This design was run with a modified .lib file in place of the original IHP SG13G2 PDK's. Gate delays, capacitances and power were changed (see the excerpt below), so these are not the results of the original IHP SG13G2. The PDK's .lef, .gds and wire RC files are unchanged.

[config.mk]
export PLATFORM = ihp-sg13g2
export DESIGN_NAME = alu_serial_exec
export DESIGN_NICKNAME = d
export VERILOG_FILES = /design/src/rtl/alu_serial_exec_pkg.sv /design/src/rtl/alu_serial_exec_lut.sv /design/src/rtl/alu_serial_exec.sv
export SDC_FILE = /design/constraint.sdc
export NUM_CORES = 1
export LEC_CHECK = 0
export BUFFER_PORTS_ARGS = -buffer_cell sg13g2_buf_1
export CAP_MARGIN = 20
export CORE_ASPECT_RATIO = 1.75
export CORE_MARGIN = 25
export CORE_UTILIZATION = 58
export CTS_CLUSTER_SIZE = 8
export DETAILED_ROUTE_END_ITERATION = 16
export HOLD_SLACK_MARGIN = 0.02
export LIB_FILES = /design/modified/sg13g2_stdcell_typ_1p20V_25C.lib
export PLACE_DENSITY = 0.79
export SLEW_MARGIN = 20
export SYNTH_ARGS = -nofsm -noshare
export SYNTH_HDL_FRONTEND = slang
export SYNTH_HIERARCHICAL = 1
export SYNTH_SLANG_ARGS = --single-unit
export TNS_END_PERCENT = 30
[constraint.sdc]
create_clock -name clk -period 3.05 [get_ports clk]
set_input_delay 0.61 -clock clk [delete_from_list [all_inputs] [get_ports clk]]
set_output_delay 0.61 -clock clk [all_outputs]
set_load 0.05 [all_outputs]
[src/rtl/alu_serial_exec_pkg.sv]
// Shared definitions for the serial ALU execution stage and ALUcontrolLUT.
// Holds the ALU command encodings, the LUT muxindex values and the FSM
// state encodings. The control LUT and the benches use it as well.
package alu_serial_exec_pkg;

    typedef enum logic [2:0] {
        CMD_ADD  = 3'b000,
        CMD_SUB  = 3'b001,
        CMD_XOR  = 3'b010,
        CMD_SLT  = 3'b011,
        CMD_AND  = 3'b100,
        CMD_NAND = 3'b101,
        CMD_NOR  = 3'b110,
        CMD_OR   = 3'b111
    } cmd_e;

    // Datapath select driven by ALUcontrolLUT
    localparam logic [2:0] MUX_ADD = 3'd0;  // ADD, SUB
    localparam logic [2:0] MUX_XOR = 3'd1;
    localparam logic [2:0] MUX_SLT = 3'd2;
    localparam logic [2:0] MUX_AND = 3'd3;  // AND, NAND
    localparam logic [2:0] MUX_OR  = 3'd4;  // OR, NOR

    typedef enum logic [1:0] {
        ST_IDLE = 2'd0,
        ST_EXEC = 2'd1,
        ST_DONE = 2'd2
    } state_e;

endpackage

[src/rtl/alu_serial_exec_lut.sv]
// ALUcontrolLUT: decodes a 3-bit ALU command into datapath controls.
// Ports:
//   command            in  3  ALU command
//   muxindex           out 3  datapath select (MUX_*)
//   invertB            out 1  invert operand B and preset the carry-in (SUB/SLT)
//   setFlag            out 1  carryout/overflow are meaningful (ADD/SUB/SLT)
//   secondaryOperation out 1  invert the logic result (NAND/NOR)
module ALUcontrolLUT
    import alu_serial_exec_pkg::*;
(
    input  logic [2:0] command,
    output logic [2:0] muxindex,
    output logic       invertB,
    output logic       setFlag,
    output logic       secondaryOperation
);

    always_comb begin
        muxindex           = MUX_ADD;
        invertB            = 1'b0;
        setFlag            = 1'b0;
        secondaryOperation = 1'b0;
        case (cmd_e'(command))
            CMD_ADD: setFlag = 1'b1;
            CMD_SUB: begin
                invertB = 1'b1;
                setFlag = 1'b1;
            end
            CMD_XOR: muxindex = MUX_XOR;
            CMD_SLT: begin
                muxindex = MUX_SLT;
                invertB  = 1'b1;
                setFlag  = 1'b1;
            end
            CMD_AND: muxindex = MUX_AND;
            CMD_NAND: begin
                muxindex           = MUX_AND;
                secondaryOperation = 1'b1;
            end
            CMD_NOR: begin
                muxindex           = MUX_OR;
                secondaryOperation = 1'b1;
            end
            CMD_OR: muxindex = MUX_OR;
            default: ;
        endcase
    end

endmodule

[src/rtl/alu_serial_exec.sv]
// alu_serial_exec: multi-cycle ALU that evaluates SLICE bits per cycle, LSB first.
// Ports:
//   clk, reset                    clock, synchronous active-high reset
//   cmdValid/cmdReady             request handshake
//   command, operandA, operandB   request payload, sampled on accept
//   resultValid/resultReady       result handshake
//   result, carryout, overflow, zero   registered outputs, updated on DONE entry
module alu_serial_exec
    import alu_serial_exec_pkg::*;
#(
    parameter int WIDTH = 32,
    parameter int SLICE = 8
) (
    input  logic             clk,
    input  logic             reset,
    input  logic             cmdValid,
    output logic             cmdReady,
    input  logic [2:0]       command,
    input  logic [WIDTH-1:0] operandA,
    input  logic [WIDTH-1:0] operandB,
    output logic             resultValid,
    input  logic             resultReady,
    output logic [WIDTH-1:0] result,
    output logic             carryout,
    output logic             overflow,
    output logic             zero
);

    localparam int NSLICE = WIDTH / SLICE;
    localparam int CNT_W  = (NSLICE > 1) ? $clog2(NSLICE) : 1;

    if (WIDTH % SLICE != 0) begin : g_width_check
        $error("alu_serial_exec: WIDTH must be a multiple of SLICE");
    end

    state_e             state;
    logic [2:0]         cmd_q;
    logic [WIDTH-1:0]   a_q;
    logic [WIDTH-1:0]   b_q;
    logic [WIDTH-1:0]   work_q;
    logic               carry_q;
    logic [CNT_W-1:0]   slice_count;

    logic [2:0]         muxindex;
    logic               invert_b;
    logic               set_flag;
    logic               secondary_op;

    ALUcontrolLUT u_lut (
        .command            (cmd_q),
        .muxindex           (muxindex),
        .invertB            (invert_b),
        .setFlag            (set_flag),
        .secondaryOperation (secondary_op)
    );

    logic [SLICE-1:0]   a_s;
    logic [SLICE-1:0]   b_x;
    logic               carry_in;
    logic [SLICE:0]     sum;
    logic               c_into_msb;
    logic               ovf;
    logic               slt_bit;
    logic [SLICE-1:0]   slice_out;
    logic [WIDTH-1:0]   work_shift;
    logic [WIDTH-1:0]   final_res;
    logic               last_slice;

    always_comb begin
        a_s = a_q[SLICE-1:0];
        b_x = b_q[SLICE-1:0] ^ {SLICE{invert_b}};
        // The first slice takes invertB as carry-in (two's complement +1 for SUB/SLT)
        carry_in   = (slice_count == '0) ? invert_b : carry_q;
        sum        = {1'b0, a_s} + {1'b0, b_x} + (SLICE+1)'(carry_in);
        c_into_msb = a_s[SLICE-1] ^ b_x[SLICE-1] ^ sum[SLICE-1];
        ovf        = c_into_msb ^ sum[SLICE];
        slt_bit    = sum[SLICE-1] ^ ovf;

        case (muxindex)
            MUX_ADD, MUX_SLT: slice_out = sum[SLICE-1:0];
            MUX_XOR:          slice_out = a_s ^ b_x;
            MUX_AND:          slice_out = a_s & b_x;
            MUX_OR:           slice_out = a_s | b_x;
            default:          slice_out = '0;
        endcase
        if (secondary_op) begin
            slice_out = ~slice_out;
        end

        // Result fills from the top; after NSLICE shifts slice 0 sits at bit 0
        work_shift = (work_q >> SLICE) | (WIDTH'(slice_out) << (WIDTH - SLICE));
        final_res  = (muxindex == MUX_SLT) ? WIDTH'(slt_bit) : work_shift;
        last_slice = (slice_count == CNT_W'(NSLICE - 1));
    end

    always_ff @(posedge clk) begin
        if (reset) begin
            state       <= ST_IDLE;
            cmdReady    <= 1'b0;
            resultValid <= 1'b0;
            result      <= '0;
            carryout    <= 1'b0;
            overflow    <= 1'b0;
            zero        <= 1'b0;
            cmd_q       <= 3'b000;
            a_q         <= '0;
            b_q         <= '0;
            work_q      <= '0;
            carry_q     <= 1'b0;
            slice_count <= '0;
        end else begin
            case (state)
                ST_IDLE: begin
                    cmdReady <= 1'b1;
                    if (cmdValid && cmdReady) begin
                        cmd_q       <= command;
                        a_q         <= operandA;
                        b_q         <= operandB;
                        work_q      <= '0;
                        carry_q     <= 1'b0;
                        slice_count <= '0;
                        cmdReady    <= 1'b0;
                        state       <= ST_EXEC;
                    end
                end
                ST_EXEC: begin
                    a_q         <= a_q >> SLICE;
                    b_q         <= b_q >> SLICE;
                    work_q      <= work_shift;
                    carry_q     <= sum[SLICE];
                    slice_count <= slice_count + CNT_W'(1);
                    if (last_slice) begin
                        result      <= final_res;
                        carryout    <= set_flag & sum[SLICE];
                        overflow    <= set_flag & ovf;
                        zero        <= (final_res == '0);
                        resultValid <= 1'b1;
                        state       <= ST_DONE;
                    end
                end
                ST_DONE: begin
                    if (resultReady) begin
                        resultValid <= 1'b0;
                        cmdReady    <= 1'b1;
                        state       <= ST_IDLE;
                    end
                end
                default: begin
                    state    <= ST_IDLE;
                    cmdReady <= 1'b1;
                end
            endcase
        end
    end

endmodule

[ihp-sg13g2_excerpts/config.mk]
# Some lines of ihp-sg13g2/config.mk
# The design's config.mk overrides what is set with ?=.
export DONT_USE_CELLS += \
sg13g2_lgcp_1 \
sg13g2_sighold \
sg13g2_slgcp_1 \
sg13g2_dfrbp_2
export IO_PLACER_V ?= Metal2
export IO_PLACER_H ?= Metal3
export MIN_ROUTING_LAYER    ?= Metal2
export MAX_ROUTING_LAYER    ?= Metal5
[ihp-sg13g2_excerpts/tech.lef]
# Some lines of ihp-sg13g2/lef/sg13g2_tech.lef
LAYER Metal1
  TYPE ROUTING ;
  DIRECTION HORIZONTAL ;
  PITCH 0.42 ;
  WIDTH 0.16 ;
END Metal1
LAYER Metal2
  TYPE ROUTING ;
  DIRECTION VERTICAL ;
  PITCH 0.48 ;
  WIDTH 0.20 ;
END Metal2
LAYER Metal3
  TYPE ROUTING ;
  DIRECTION HORIZONTAL ;
  PITCH 0.42 ;
  WIDTH 0.20 ;
END Metal3
LAYER Metal4
  TYPE ROUTING ;
  DIRECTION VERTICAL ;
  PITCH 0.48 ;
  WIDTH 0.20 ;
END Metal4
LAYER Metal5
  TYPE ROUTING ;
  DIRECTION HORIZONTAL ;
  PITCH 0.42 ;
  WIDTH 0.20 ;
END Metal5
# Some lines of ihp-sg13g2/lef/sg13g2_stdcell.lef
SITE CoreSite
  CLASS CORE ;
  SIZE 0.48 BY 3.78 ;
END CoreSite
[ihp-sg13g2_excerpts/setRC.tcl]
# Some lines of ihp-sg13g2/setRC.tcl
# Resistance in kohm and capacitance in pF, per um of wire. Final timing uses extracted values instead.
set_layer_rc -layer Metal2 -resistance 2.53519E-03 -capacitance 1.69121E-04
set_layer_rc -layer Metal3 -resistance 1.54329E-03 -capacitance 1.82832E-04
set_layer_rc -layer Metal4 -resistance 6.31424E-04 -capacitance 1.66454E-04
set_layer_rc -layer Metal5 -resistance 6.84051E-04 -capacitance 8.57431E-05
set_wire_rc -signal -resistance 2.07259E-03 -capacitance 1.73072E-04
set_wire_rc -clock -resistance 2.48603E-03 -capacitance 1.44812E-04
[ihp-sg13g2_excerpts/modified/cells.lib]
/* modified .lib: these are not the original PDK's values */
/* An excerpt, not the whole library; the values are the modified ones that the flow read. Cells:
   for some kinds of gate, the type with the most instances after synthesis. Some cells of the worst
   setup path after synthesis are included. Some of that path's arcs have their delay table, with
   only the index points near the path's slews and loads. Further tables are examples, with their
   first few index points only. Other cells, attributes and tables are omitted. */
/* /design/modified/sg13g2_stdcell_typ_1p20V_25C.lib (modified) */
library (sg13g2_stdcell_typ_1p20V_25C) {
  delay_model : table_lookup;
  capacitive_load_unit (1,pf);
  leakage_power_unit : "1pW";
  time_unit : "1ns";
  voltage_unit : "1V";
  nom_voltage : 1.2;
  power_lut_template (POWER_7x7ds1) {
    variable_1 : input_transition_time;
    variable_2 : total_output_net_capacitance;
  }
  lu_table_template (TIMING_DELAY_7x7ds1) {
    variable_1 : input_net_transition;
    variable_2 : total_output_net_capacitance;
  }
  power_lut_template (passive_POWER_7x1ds1) {
    variable_1 : input_transition_time;
  }
  cell (sg13g2_a21oi_1) {
    area : 9.072;
    cell_leakage_power : 125.925;
    pin (Y) {
      direction : "output";
      function : "!((A1*A2)+B1)";
      internal_power () {
        related_pin : "B1";
        rise_power (POWER_7x7ds1) {
          index_1 ("0.0186, 0.0966");
          index_2 ("0.001, 0.0234, 0.039");
          values ( \
            "0.00189611, 0.00227442, 0.00223953", \
            "0.00184585, 0.00206401, 0.00210462" \
          );
        }
      }
    }
    pin (A1) {
      direction : "input";
      capacitance : 0.00286322;
    }
    pin (A2) {
      direction : "input";
      capacitance : 0.00289702;
    }
    pin (B1) {
      direction : "input";
      capacitance : 0.00273438;
    }
  }
  cell (sg13g2_a21oi_2) {
    area : 14.5152;
    pin (Y) {
      direction : "output";
      function : "!((A1*A2)+B1)";
      timing () {
        related_pin : "A2";
        timing_sense : negative_unate;
        timing_type : combinational;
        cell_rise (TIMING_DELAY_7x7ds1) {
          index_1 ("0.0186, 0.0966, 0.174");
          index_2 ("0.001, 0.0468");
          values ( \
            "0.044366, 0.161579", \
            "0.0683373, 0.190405", \
            "0.0822455, 0.214621" \
          );
        }
      }
    }
    pin (A1) {
      direction : "input";
      capacitance : 0.00552239;
    }
    pin (A2) {
      direction : "input";
      capacitance : 0.00577627;
    }
    pin (B1) {
      direction : "input";
      capacitance : 0.0053581;
    }
  }
  cell (sg13g2_and2_1) {
    area : 9.072;
    cell_leakage_power : 152.747;
    pin (X) {
      direction : "output";
      function : "(A*B)";
    }
    pin (A) {
      direction : "input";
      capacitance : 0.00348331;
    }
    pin (B) {
      direction : "input";
      capacitance : 0.00347448;
    }
  }
  cell (sg13g2_and4_1) {
    area : 14.5152;
    pin (X) {
      direction : "output";
      function : "(A*B*C*D)";
      timing () {
        related_pin : "B";
        timing_sense : positive_unate;
        timing_type : combinational;
        cell_fall (TIMING_DELAY_7x7ds1) {
          index_1 ("0.174, 0.3294");
          index_2 ("0.001, 0.0234, 0.039");
          values ( \
            "0.149855, 0.218714, 0.258853", \
            "0.190872, 0.264294, 0.304621" \
          );
        }
      }
    }
    pin (A) {
      direction : "input";
      capacitance : 0.00324658;
    }
    pin (B) {
      direction : "input";
      capacitance : 0.00341923;
    }
    pin (C) {
      direction : "input";
      capacitance : 0.00341293;
    }
    pin (D) {
      direction : "input";
      capacitance : 0.00342384;
    }
  }
  cell (sg13g2_buf_1) {
    area : 7.2576;
    cell_leakage_power : 218.428;
    pin (X) {
      direction : "output";
      function : "A";
    }
    pin (A) {
      direction : "input";
      capacitance : 0.00224076;
    }
  }
  cell (sg13g2_buf_2) {
    area : 9.072;
    pin (X) {
      direction : "output";
      function : "A";
      timing () {
        related_pin : "A";
        timing_sense : positive_unate;
        timing_type : combinational;
        cell_fall (TIMING_DELAY_7x7ds1) {
          index_1 ("0.0186, 0.0966");
          index_2 ("0.001, 0.0468, 0.078");
          values ( \
            "0.0531115, 0.106634, 0.137204", \
            "0.084676, 0.13933, 0.169974" \
          );
        }
      }
    }
    pin (A) {
      direction : "input";
      capacitance : 0.00259307;
    }
  }
  cell (sg13g2_dfrbpq_1) {
    area : 48.9888;
    cell_leakage_power : 627.935;
    pin (Q) {
      direction : "output";
      function : "IQ";
      timing () {
        related_pin : "CLK";
        timing_sense : non_unate;
        timing_type : rising_edge;
        cell_rise (TIMING_DELAY_7x7ds1) {
          index_1 ("0.0186, 0.0966");
          index_2 ("0.001, 0.0234");
          values ( \
            "0.190701, 0.270298", \
            "0.236537, 0.316836" \
          );
        }
      }
    }
    pin (CLK) {
      direction : "input";
      capacitance : 0.00307434;
      internal_power () {
        rise_power (passive_POWER_7x1ds1) {
          index_1 ("0.0186, 0.0966");
          values ( \
            "0.00972118, 0.00938124" \
          );
        }
      }
    }
    pin (D) {
      direction : "input";
      capacitance : 0.00157578;
    }
    pin (RESET_B) {
      direction : "input";
      capacitance : 0.00564619;
    }
    ff (IQ,IQN) {
      clear : "RESET_B'";
      clocked_on : "CLK";
      next_state : "D";
    }
  }
  cell (sg13g2_inv_1) {
    area : 5.4432;
    cell_leakage_power : 76.2339;
    pin (Y) {
      direction : "output";
      function : "!(A)";
      timing () {
        related_pin : "A";
        timing_sense : negative_unate;
        timing_type : combinational;
        cell_fall (TIMING_DELAY_7x7ds1) {
          index_1 ("0.0186, 0.0966");
          index_2 ("0.001, 0.0234");
          values ( \
            "0.0153105, 0.0555541", \
            "0.0305568, 0.0907445" \
          );
        }
      }
    }
    pin (A) {
      direction : "input";
      capacitance : 0.00326889;
    }
  }
  cell (sg13g2_mux2_1) {
    area : 18.144;
    cell_leakage_power : 561.653;
    pin (X) {
      direction : "output";
      function : "(!S*A0)+(S*A1)";
      timing () {
        related_pin : "A0";
        timing_sense : positive_unate;
        timing_type : combinational;
        cell_rise (TIMING_DELAY_7x7ds1) {
          index_1 ("0.0186, 0.0966, 0.174");
          index_2 ("0.001, 0.0234, 0.039");
          values ( \
            "0.0552114, 0.104564, 0.135585", \
            "0.0800298, 0.129615, 0.160704", \
            "0.0969185, 0.147128, 0.178316" \
          );
        }
      }
    }
    pin (A0) {
      direction : "input";
      capacitance : 0.00350349;
    }
    pin (A1) {
      direction : "input";
      capacitance : 0.00363461;
    }
    pin (S) {
      direction : "input";
      capacitance : 0.00636339;
    }
  }
  cell (sg13g2_nand2_1) {
    area : 7.2576;
    cell_leakage_power : 99.9321;
    pin (Y) {
      direction : "output";
      function : "!(A*B)";
    }
    pin (A) {
      direction : "input";
      capacitance : 0.00303023;
    }
    pin (B) {
      direction : "input";
      capacitance : 0.00312703;
    }
  }
  cell (sg13g2_nand3_1) {
    area : 9.072;
    pin (Y) {
      direction : "output";
      function : "!(A*B*C)";
      timing () {
        related_pin : "B";
        timing_sense : negative_unate;
        timing_type : combinational;
        cell_rise (TIMING_DELAY_7x7ds1) {
          index_1 ("0.0186, 0.0966, 0.174");
          index_2 ("0.001, 0.0234");
          values ( \
            "0.0348539, 0.109852", \
            "0.0673155, 0.160979", \
            "0.0851138, 0.202258" \
          );
        }
      }
    }
    pin (A) {
      direction : "input";
      capacitance : 0.00302376;
    }
    pin (B) {
      direction : "input";
      capacitance : 0.00315996;
    }
    pin (C) {
      direction : "input";
      capacitance : 0.00312813;
    }
  }
  cell (sg13g2_nor2_1) {
    area : 7.2576;
    cell_leakage_power : 158.384;
    pin (Y) {
      direction : "output";
      function : "!(A+B)";
      timing () {
        related_pin : "B";
        timing_sense : negative_unate;
        timing_type : combinational;
        cell_rise (TIMING_DELAY_7x7ds1) {
          index_1 ("0.0186, 0.0966");
          index_2 ("0.001, 0.0234");
          values ( \
            "0.0357981, 0.169563", \
            "0.0589015, 0.20522" \
          );
        }
      }
      internal_power () {
        related_pin : "B";
        rise_power (POWER_7x7ds1) {
          index_1 ("0.0186, 0.0966, 0.174");
          index_2 ("0.001, 0.0234");
          values ( \
            "0.00201821, 0.00239569", \
            "0.00194284, 0.00216684", \
            "0.00208206, 0.00214686" \
          );
        }
      }
    }
    pin (A) {
      direction : "input";
      capacitance : 0.00294946;
    }
    pin (B) {
      direction : "input";
      capacitance : 0.00283149;
    }
  }
  cell (sg13g2_o21ai_1) {
    area : 9.072;
    cell_leakage_power : 197.558;
    pin (Y) {
      direction : "output";
      function : "!((A1+A2)*B1)";
      timing () {
        related_pin : "A1";
        timing_sense : negative_unate;
        timing_type : combinational;
        cell_fall (TIMING_DELAY_7x7ds1) {
          index_1 ("0.0186, 0.0966");
          index_2 ("0.001, 0.0234");
          values ( \
            "0.050977, 0.155522", \
            "0.0805334, 0.194211" \
          );
        }
      }
    }
    pin (A1) {
      direction : "input";
      capacitance : 0.00337155;
    }
    pin (A2) {
      direction : "input";
      capacitance : 0.0033406;
    }
    pin (B1) {
      direction : "input";
      capacitance : 0.00320963;
    }
  }
  cell (sg13g2_or3_1) {
    area : 12.7008;
    cell_leakage_power : 162.158;
    pin (X) {
      direction : "output";
      function : "(A+B+C)";
    }
    pin (A) {
      direction : "input";
      capacitance : 0.00272394;
    }
    pin (B) {
      direction : "input";
      capacitance : 0.00265401;
    }
    pin (C) {
      direction : "input";
      capacitance : 0.00252323;
    }
  }
  cell (sg13g2_or4_1) {
    area : 14.5152;
    pin (X) {
      direction : "output";
      function : "(A+B+C+D)";
      timing () {
        related_pin : "A";
        timing_sense : positive_unate;
        timing_type : combinational;
        cell_fall (TIMING_DELAY_7x7ds1) {
          index_1 ("0.0186, 0.0966, 0.174");
          index_2 ("0.001, 0.0234");
          values ( \
            "0.128564, 0.188571", \
            "0.146632, 0.206625", \
            "0.159665, 0.22009" \
          );
        }
      }
    }
    pin (A) {
      direction : "input";
      capacitance : 0.00271724;
    }
    pin (B) {
      direction : "input";
      capacitance : 0.00262201;
    }
    pin (C) {
      direction : "input";
      capacitance : 0.00258761;
    }
    pin (D) {
      direction : "input";
      capacitance : 0.0025014;
    }
  }
  cell (sg13g2_tiehi) {
    area : 7.2576;
    cell_leakage_power : 79.5506;
    pin (L_HI) {
      direction : "output";
      function : "1";
    }
  }
  cell (sg13g2_xnor2_1) {
    area : 14.5152;
    cell_leakage_power : 325.261;
    pin (Y) {
      direction : "output";
      function : "!(A^B)";
      timing () {
        related_pin : "A";
        timing_sense : non_unate;
        timing_type : combinational;
        cell_rise (TIMING_DELAY_7x7ds1) {
          index_1 ("0.0186, 0.0966");
          index_2 ("0.001, 0.0234, 0.039");
          values ( \
            "0.0636434, 0.218106, 0.323326", \
            "0.0958672, 0.255742, 0.361388" \
          );
        }
      }
    }
    pin (A) {
      direction : "input";
      capacitance : 0.00742076;
    }
    pin (B) {
      direction : "input";
      capacitance : 0.00671657;
    }
  }
}
Results with the modified .lib:
---- Word level (Yosys, flattened, before mapping) ----
Cells that the tools add are included.
word-level totals
  flip-flop bits (word level) ............. 141
  bits in latches ......................... 0
  RAM bits ................................ 0
  memory bits (read-only) ................. 0
  bits of input ports ..................... 71
  word-level logic and storage cells ...... 94
  memories kept ........................... 0
operators by class
  add/sub/neg operators ................... 3
  multiply operators ...................... 0
  div/mod/pow operators ................... 0
  magnitude comparators ................... 0
  eq/ne operators ......................... 17
  shift operators ......................... 0
  multiplexer cells ....................... 28
  bitwise operators ....................... 13
  reduce and logical (&&, ||, !) cells .... 20
operators by type and width
  operator                                                               count
  32-bit case mux with 2 select lines                                    3
  32-bit 2-to-1 mux                                                      4
  32-bit zero test                                                       1
  24-bit by 32-bit bitwise OR with 32-bit output                         1
  8-bit case mux with 4 select lines                                     1
  8-bit XOR                                                              2
  3-bit equality test, second input constant                             5
  3-bit by 2-bit equality test with 1-bit output, second input constant  4
  3-bit case mux with 4 select lines                                     1
  2-bit OR reduction                                                     5
  8-bit by 8-bit adder with 9-bit output                                 1
  9-bit by 1-bit adder with 9-bit output                                 1
  1-bit 2-to-1 mux                                                       9
  8-bit bitwise AND                                                      1
  2-bit 2-to-1 mux                                                       4
  8-bit 2-to-1 mux                                                       1
  8-bit inverter                                                         1
  8-bit bitwise OR                                                       1
  2-bit AND reduction                                                    4
  3-bit by 1-bit equality test with 1-bit output, second input constant  2
  3-bit zero test                                                        2
  2-bit inequality test, second input constant                           3
  2-bit case mux with 3 select lines                                     1
  3-bit AND reduction                                                    2
  other kinds (13)                                                       21

---- Longest topological paths before layout ----
  depth in word-level cells ............... 12
  gate-level depth with buffers ........... 17
  mapped depth without buffers ............ 13

---- By module ----
Netlist, hierarchy kept.
modules (own cells, without submodules)
  module           instances  cells each  area an instance (sq um)  sequential area each (sq um)
  alu_serial_exec  1          885         13309.4                   6515.5
  ALUcontrolLUT    1          10          90.7                      0.0

---- Worst setup path before layout ----
Ideal clock, no wire load.
  kind .................................... register -> register
  start ................................... register cmd_q[0]
  end ..................................... register work_q[31]
  setup time .............................. 0.151 ns
  arrival ................................. 2.173 ns
  required time ........................... 2.899 ns
  slack ................................... 0.727 ns
  cell stages (with the launch flop) ...... 17
  buffers on the path ..................... 4
  cells stage by stage .................... dfrbpq_1 > inv_1 > nor2_1 > buf_16 > buf_16 > nand4_1 > and4_1 > or4_1 > buf_4 > a21oi_2 > o21ai_1 > buf_2 > a221oi_1 > nand4_1 > o21ai_1 > nand3_1 > nand3_1
on the way
  cells in the longest elaborated chain, start to end .. 11
  elaborated cells on any way between the ends .. 32
  those cells by class .................... add/sub: 2; eq/ne: 11; mux: 7; bitwise: 6; reduce/logical: 6
ends and longest elaborated chain
  what                                                                                                                     RTL line                   source
  start, declared                                                                                                          alu_serial_exec.sv:37      logic [2:0] cmd_q;
  start signal, assigned                                                                                                   alu_serial_exec.sv:116     cmd_q <= command;
  3-bit by 1-bit equality test with 1-bit output / 3-bit by 2-bit equality test with 1-bit output (equally long branches)  alu_serial_exec_lut.sv:23  case (cmd_e'(command))
  2-bit OR reduction (no source line) *                                                                                    n/a
  1-bit 2-to-1 mux *                                                                                                       alu_serial_exec_lut.sv:23
  net invert_b                                                                                                             alu_serial_exec.sv:45      logic invert_b;
  8-bit XOR                                                                                                                alu_serial_exec.sv:71      b_x = b_q[SLICE-1:0] ^ {SLICE{invert_b}};
  8-bit by 8-bit adder with 9-bit output                                                                                   alu_serial_exec.sv:74      sum = {1'b0, a_s} + {1'b0, b_x} + (SLICE+1)'(carry_in);
  9-bit by 1-bit adder with 9-bit output                                                                                   alu_serial_exec.sv:74
  8-bit case mux with 4 select lines *                                                                                     alu_serial_exec.sv:79      case (muxindex)
  8-bit inverter                                                                                                           alu_serial_exec.sv:87      slice_out = ~slice_out;
  8-bit 2-to-1 mux *                                                                                                       alu_serial_exec.sv:86      if (secondary_op) begin
  24-bit by 32-bit bitwise OR with 32-bit output *                                                                         alu_serial_exec.sv:91      work_shift = (work_q >> SLICE) | (WIDTH'(slice_out) << (WIDTH - SLICE));
  32-bit case mux with 2 select lines *                                                                                    alu_serial_exec.sv:112     case (state)
  end signal, assigned                                                                                                     alu_serial_exec.sv:129     work_q <= work_shift;
  end, declared                                                                                                            alu_serial_exec.sv:40      logic [WIDTH-1:0] work_q;
Mark *: on every way through the listed nets, which the timed path passes. The rest lies on a longest branch.
A chain may end at the register's enable or synchronous reset.

---- Final worst setup path ----
Same ends and word-level chain as after synthesis.

---- Cells and area after synthesis, for the excerpt's cell types ----
instances and area
  cell              count  area of all instances (sq um)
  nor2_1            147    1066.9
  dfrbpq_1          133    6515.5
  a21oi_1           124    1124.9
  nand2_1           124    899.9
  buf_1             72     522.5
  o21ai_1           25     226.8
  nand3_1           23     208.7
  and2_1            20     181.4
  xnor2_1           19     275.8
  inv_1             16     87.1
  and4_1            7      101.6
  buf_2             5      45.4
  or3_1             4      50.8
  mux2_1            3      54.4
  or4_1             3      43.5
  a21oi_2           1      14.5
  tiehi             1      7.3
  other types (17)  168    1973.0
  total             895    13400.1

---- Cell delays on the worst setup path before layout ----
Ideal clock, no wire load.
start of the path
  kind .................................... register -> register
  clock arrival at the launching flip-flop .. 0.0000 ns
arcs
  cell      arc       edge in and out  input transition (ns)  fanout  output load (pF)  cell delay (ns)  arrival at the output (ns)
  dfrbpq_1  CLK -> Q  rise -> rise     0.0000                 4       0.0170            0.2364           0.2364
  inv_1     A -> Y    rise -> fall     0.0958                 3       0.0089            0.0515           0.2880
  nor2_1    B -> Y    fall -> rise     0.0365                 1       0.0172            0.1397           0.4276
  buf_16    A -> X    rise -> rise     0.1617                 4       0.0336            0.1052           0.5328
  buf_16    A -> X    rise -> rise     0.0254                 10      0.0446            0.0591           0.5919
  nand4_1   C -> Y    rise -> fall     0.0220                 4       0.0132            0.2089           0.8008
  and4_1    B -> X    fall -> fall     0.2124                 2       0.0084            0.1830           0.9838
  or4_1     A -> X    fall -> fall     0.0491                 1       0.0035            0.1424           1.1261
  buf_4     A -> X    fall -> fall     0.0302                 10      0.0411            0.0834           1.2095
  a21oi_2   A2 -> Y   fall -> rise     0.0399                 1       0.0035            0.0573           1.2668
  o21ai_1   A1 -> Y   rise -> fall     0.0595                 1       0.0026            0.0740           1.3408
  buf_2     A -> X    fall -> fall     0.0436                 7       0.0241            0.0904           1.4313
  a221oi_1  B2 -> Y   fall -> rise     0.0433                 1       0.0033            0.1190           1.5503
  nand4_1   D -> Y    rise -> fall     0.1014                 3       0.0094            0.2096           1.7599
  o21ai_1   A2 -> Y   fall -> rise     0.1658                 3       0.0123            0.2149           1.9748
  nand3_1   B -> Y    rise -> fall     0.1882                 1       0.0030            0.1337           2.1085
  nand3_1   B -> Y    fall -> rise     0.0841                 1       0.0016            0.0644           2.1729
end of the path
  arrival ................................. 2.1729 ns
  required time ........................... 2.8995 ns
  slack ................................... 0.7266 ns

Results with the modified .lib:
==> metrics.md <==
| Metric | Value |
|---|---|
| Status | complete, but fails checks |
| Failing checks | fanout limit |
| Worst Path Required | 3.21 ns |
| Initial antenna violation count | 0 |
| CP max-delay cell | o21ai_1 |
| Endpoint class of the critical path | register |
| Hold depth | 2 |
| Vias in the first global route | 6872 |
| NetSw | 0.00102 W |
| Worst Path Arrival | 2.96 ns |
| Compound-Gate Fraction of Synth Area | 17.7% |
| Max_cap viols | 0 |
| RR Startpoint | cmd_q[0]$_SDFFE_PP0P_ |
| Num CTS Buffers | 49 |
| Setup violations, final | 0 |
| Hold_sp | b_q[12]$_SDFFE_PP0P_ |
| GRT Overall Usage | 10.0% |
| Average wire per standard cell | 25.2 um |
| Placement Setup Slack | 0.303 ns |
| Synth warn | 4 |
| Fmax achieved | 0.357 GHz |
| R2R Path End | work_q[31]$_SDFFE_PP0P_ |
| Layout cell share with drive strength beyond 1 | 4.59% |
| Core Box Area | 22500 um2 |
| Lkg Pwr | 669 nW |
| Die Ht | 251 um |
| Commonest non-fill, non-tap cells in the layout | 194 x buf_1, 147 x nor2_1, 133 x dfrbpq_1, 133 x tiehi |
| Fin. max-slew vios | 0 |
| XOR/XNOR Fraction of Synth Area | 3.90% |
| Post-synthesis mux area share | 0.406% |
| CTS root buf | buf_8 |
| CP peak stage delay | 0.35 ns |
| Worst-path cell chain | inv_1 > nor2_1 > xor2_1 > and2_1 > and4_1 > or4_1 > a21oi_2 > o21ai_1 > a21o_1 > nand4_1 > o21ai_1 > nand3_1 > nand3_1 |
| Hold Path End | b_q[12]$_SDFFE_PP0P_ |
| Clock slew at reported path FFs | 0.03 ns |
| Synth cell types | 34 |
| Internal power | 0.00399 W |
| GPL Wtd Cong | 0.530 |
| Cells after Synth | 895 |
| Number of iterations in the first detailed-routing pass | 4 |
| H-tree depth | 5 |
| Fin. Hold Viols | 0 |
| Hold_buf cts | 0 |
| Post-CTS sizing | 0 |
| # fillers | 1016 |
| Crit start category | register |
| Remaining antenna violation count | 0 |
| Nets | 1265 |
| Sequential area share after synthesis | 48.6% |
| Slew @ Worst Pin | 0.703 ns |
| Area growth, synth to finish | 24.1% |
| # rows | 52 |
| Hold Path Class | reg -> reg |
| Vias | 7131 |
| Max-fanout violation count | 1 |
| Setup bufs post-CTS | 0 |
| Period minus WS final | 2.80 ns |
| Setup CP Type | reg -> reg |
| Ports | 108 |
| First-pass GRT wire length | 46900 um |
| Syn Area/Cell | 15.0 um2 |
| Clk sinks | 133 |
| Tapcells inserted | 0 |
| Power share of the sequential group | 44.0% |
| Post-DR vias/cell | 5.96 |
| Net Sw Frac | 20.4% |
| Synthesized cell area | 13400 um2 |
| Worst R2R Setup Slack | 0.25 ns |
| Routed wire length | 30200 um |
| Crit Path Max Fanout | 7 |
| Reg2Reg Depth | 13 |
| Main combinational cell family by area after synthesis | simple AND/OR/NAND/NOR gates |
| Final worst slack | 0.250 ns |
| Comb pwr share | 8.9% |
| RSZ-0062 raised after global routing | no |
| Final instance area | 16600 um2 |
| Buf+Inv Stages, Crit Path | 1 |
| Port bufs | 107 |
| Inserted Diodes | 0 |
| Setup Skew | 0.00945 ns |
| Total global routing overflow | 0 |
| WP depth | 13 |
| Critical path's top delay family | simple AND/OR/NAND/NOR gates |
| Peak VDD IR | 6.19 mV |
| Clock Latency Late Sink | 0.31 ns |
| Starting Density | 59.7% |
| DP Area | 15100 um2 |
| Commonest non-fill, non-tap cell in the layout | buf_1 |
| Pwr Density | 301 nW/um2 |
| Flops & latches, synth | 133 |
| CTS tree | built |
| Bufs on Longest Clock Path | 3 |
| Die X-Extent | 165 um |
| Die area | 41400 um2 |
| Largest net degree at the start of global routing | 17 |
| Remaining routing DRC violations | 0 |
| Final period util | 91.8% |
| TNS Setup | 0 ns |
| Simple-gate portion of the synthesized area | 23.5% |
| Initial DRC Count | 535 |
| Post-DP HPWL | 23400 um |
| Clock share of power | 47.1% |
| Slew Limit Headroom | 72.0% |
-- Yosys cell counts --
cell	instances	area (um2)
buf_2	5	45.4
buf_16	2	90.7
nand3b_1	3	38.1
nand2b_1	13	118
dfrbpq_1	133	6520
buf_8	1	23.6
a221oi_1	7	102
o21ai_1	25	227
inv_1	16	87.1
or2_1	4	36.3
and4_1	7	102
or4_1	3	43.5
and3_1	3	38.1
or2_2	1	10.9
buf_1	72	523
nor4_2	1	21.8
buf_4	1	14.5
mux2_1	3	54.4
nand3_1	23	209
nor2b_1	7	63.5
a21oi_1	124	1120
a21o_1	6	76.2
nor4_1	13	142
nand4_1	5	54.4
a21oi_2	1	14.5
xor2_1	17	247
nor2_1	147	1070
xnor2_1	19	276
a22oi_1	76	824
nor3_1	8	72.6
and2_1	20	181
nand2_1	124	900
or3_1	4	50.8
tiehi	1	7.26
-- stage by stage --
stage | power (W) | hold WS (ns) | utilization (%) | std cells
after floorplan | 0.00253 | 0.319 | - | 1027
after global placement | 0.00265 | 0.329 | 67.3 | 1143
after detailed placement | 0.00265 | 0.333 | 67.3 | 1143
after CTS | 0.00501 | 0.340 | 74.1 | 1197
after global routing | 0.00517 | 0.354 | 74.1 | 1197
final | 0.00501 | 0.340 | 74.1 | 1197
-- layout make-up --
class                      count  area, um2  share of cell area (%)
clock inverter                 5       27.2                   0.164
sequential                   133       6520                    39.2
multi-input combinational    664       6100                    36.6
clock buffer                  49       1500                    9.04
inverter                      16       87.1                   0.524
timing repair buffer         197       1440                    8.66
tie                          133        965                    5.80
-- per-layer routing --
layer | wire length (um) | up-vias | GRT usage, %
Metal1 | - | 3656 | -
Metal2 | 16300 | 3136 | 28.2
Metal3 | 11100 | 339 | 12.6
Metal4 | 2770 | 0 | 1.00
Metal5 | 0 | - | 0
-- registers in the layout, summed over array words and instances (netlist names) --
name and cells:
overflow 1, carryout 1, cmdReady 1, state 2, resultValid 1, carry_q 1
work_q 24, b_q 32, result 32, zero 1, a_q 32, slice_count 2
cmd_q 3
-- power groups by stage --
stage	clock network, W	registers (W)	logic [W]
finish	0.00236	0.00220	0.000447
global route	0.00245	0.00221	0.000504
CTS	0.00236	0.00220	0.000441
detailed placement	0	0.00222	0.000436
global placement	0	0.00222	0.000430
floorplan	0	0.00219	0.000336
-- cells by family after synthesis --
kind of cell,Yosys count
AO/OA/AOI/OAI,239
buffers and inverters,97
other,1
XOR/XNOR,36
multiplexers,3
AND/OR/NAND/NOR,386
flip-flops,133
-- worst max path at each step --
stage                          startpoint                       to  slack (ns)
finish              cmd_q[0]$_SDFFE_PP0P_  work_q[31]$_SDFFE_PP0P_        0.25
detailed placement  cmd_q[0]$_SDFFE_PP0P_  work_q[31]$_SDFFE_PP0P_        0.30
global route        cmd_q[0]$_SDFFE_PP0P_  work_q[31]$_SDFFE_PP0P_        0.05
floorplan           cmd_q[0]$_SDFFE_PP0P_  work_q[31]$_SDFFE_PP0P_        0.73
CTS                 cmd_q[0]$_SDFFE_PP0P_  work_q[31]$_SDFFE_PP0P_        0.30
global placement    cmd_q[0]$_SDFFE_PP0P_  work_q[31]$_SDFFE_PP0P_        0.37
-- worst register-to-register path, stage by stage, from the launching register on --
cell and delay [ns]:
dfrbpq_1 0.26, inv_1 0.06, nor2_1 0.26, xor2_1 0.32, and2_1 0.17, and4_1 0.21
or4_1 0.11, a21oi_2 0.06, o21ai_1 0.35, a21o_1 0.14, nand4_1 0.21, o21ai_1 0.29
nand3_1 0.15, nand3_1 0.07
(Power assumes the default switching activity.)
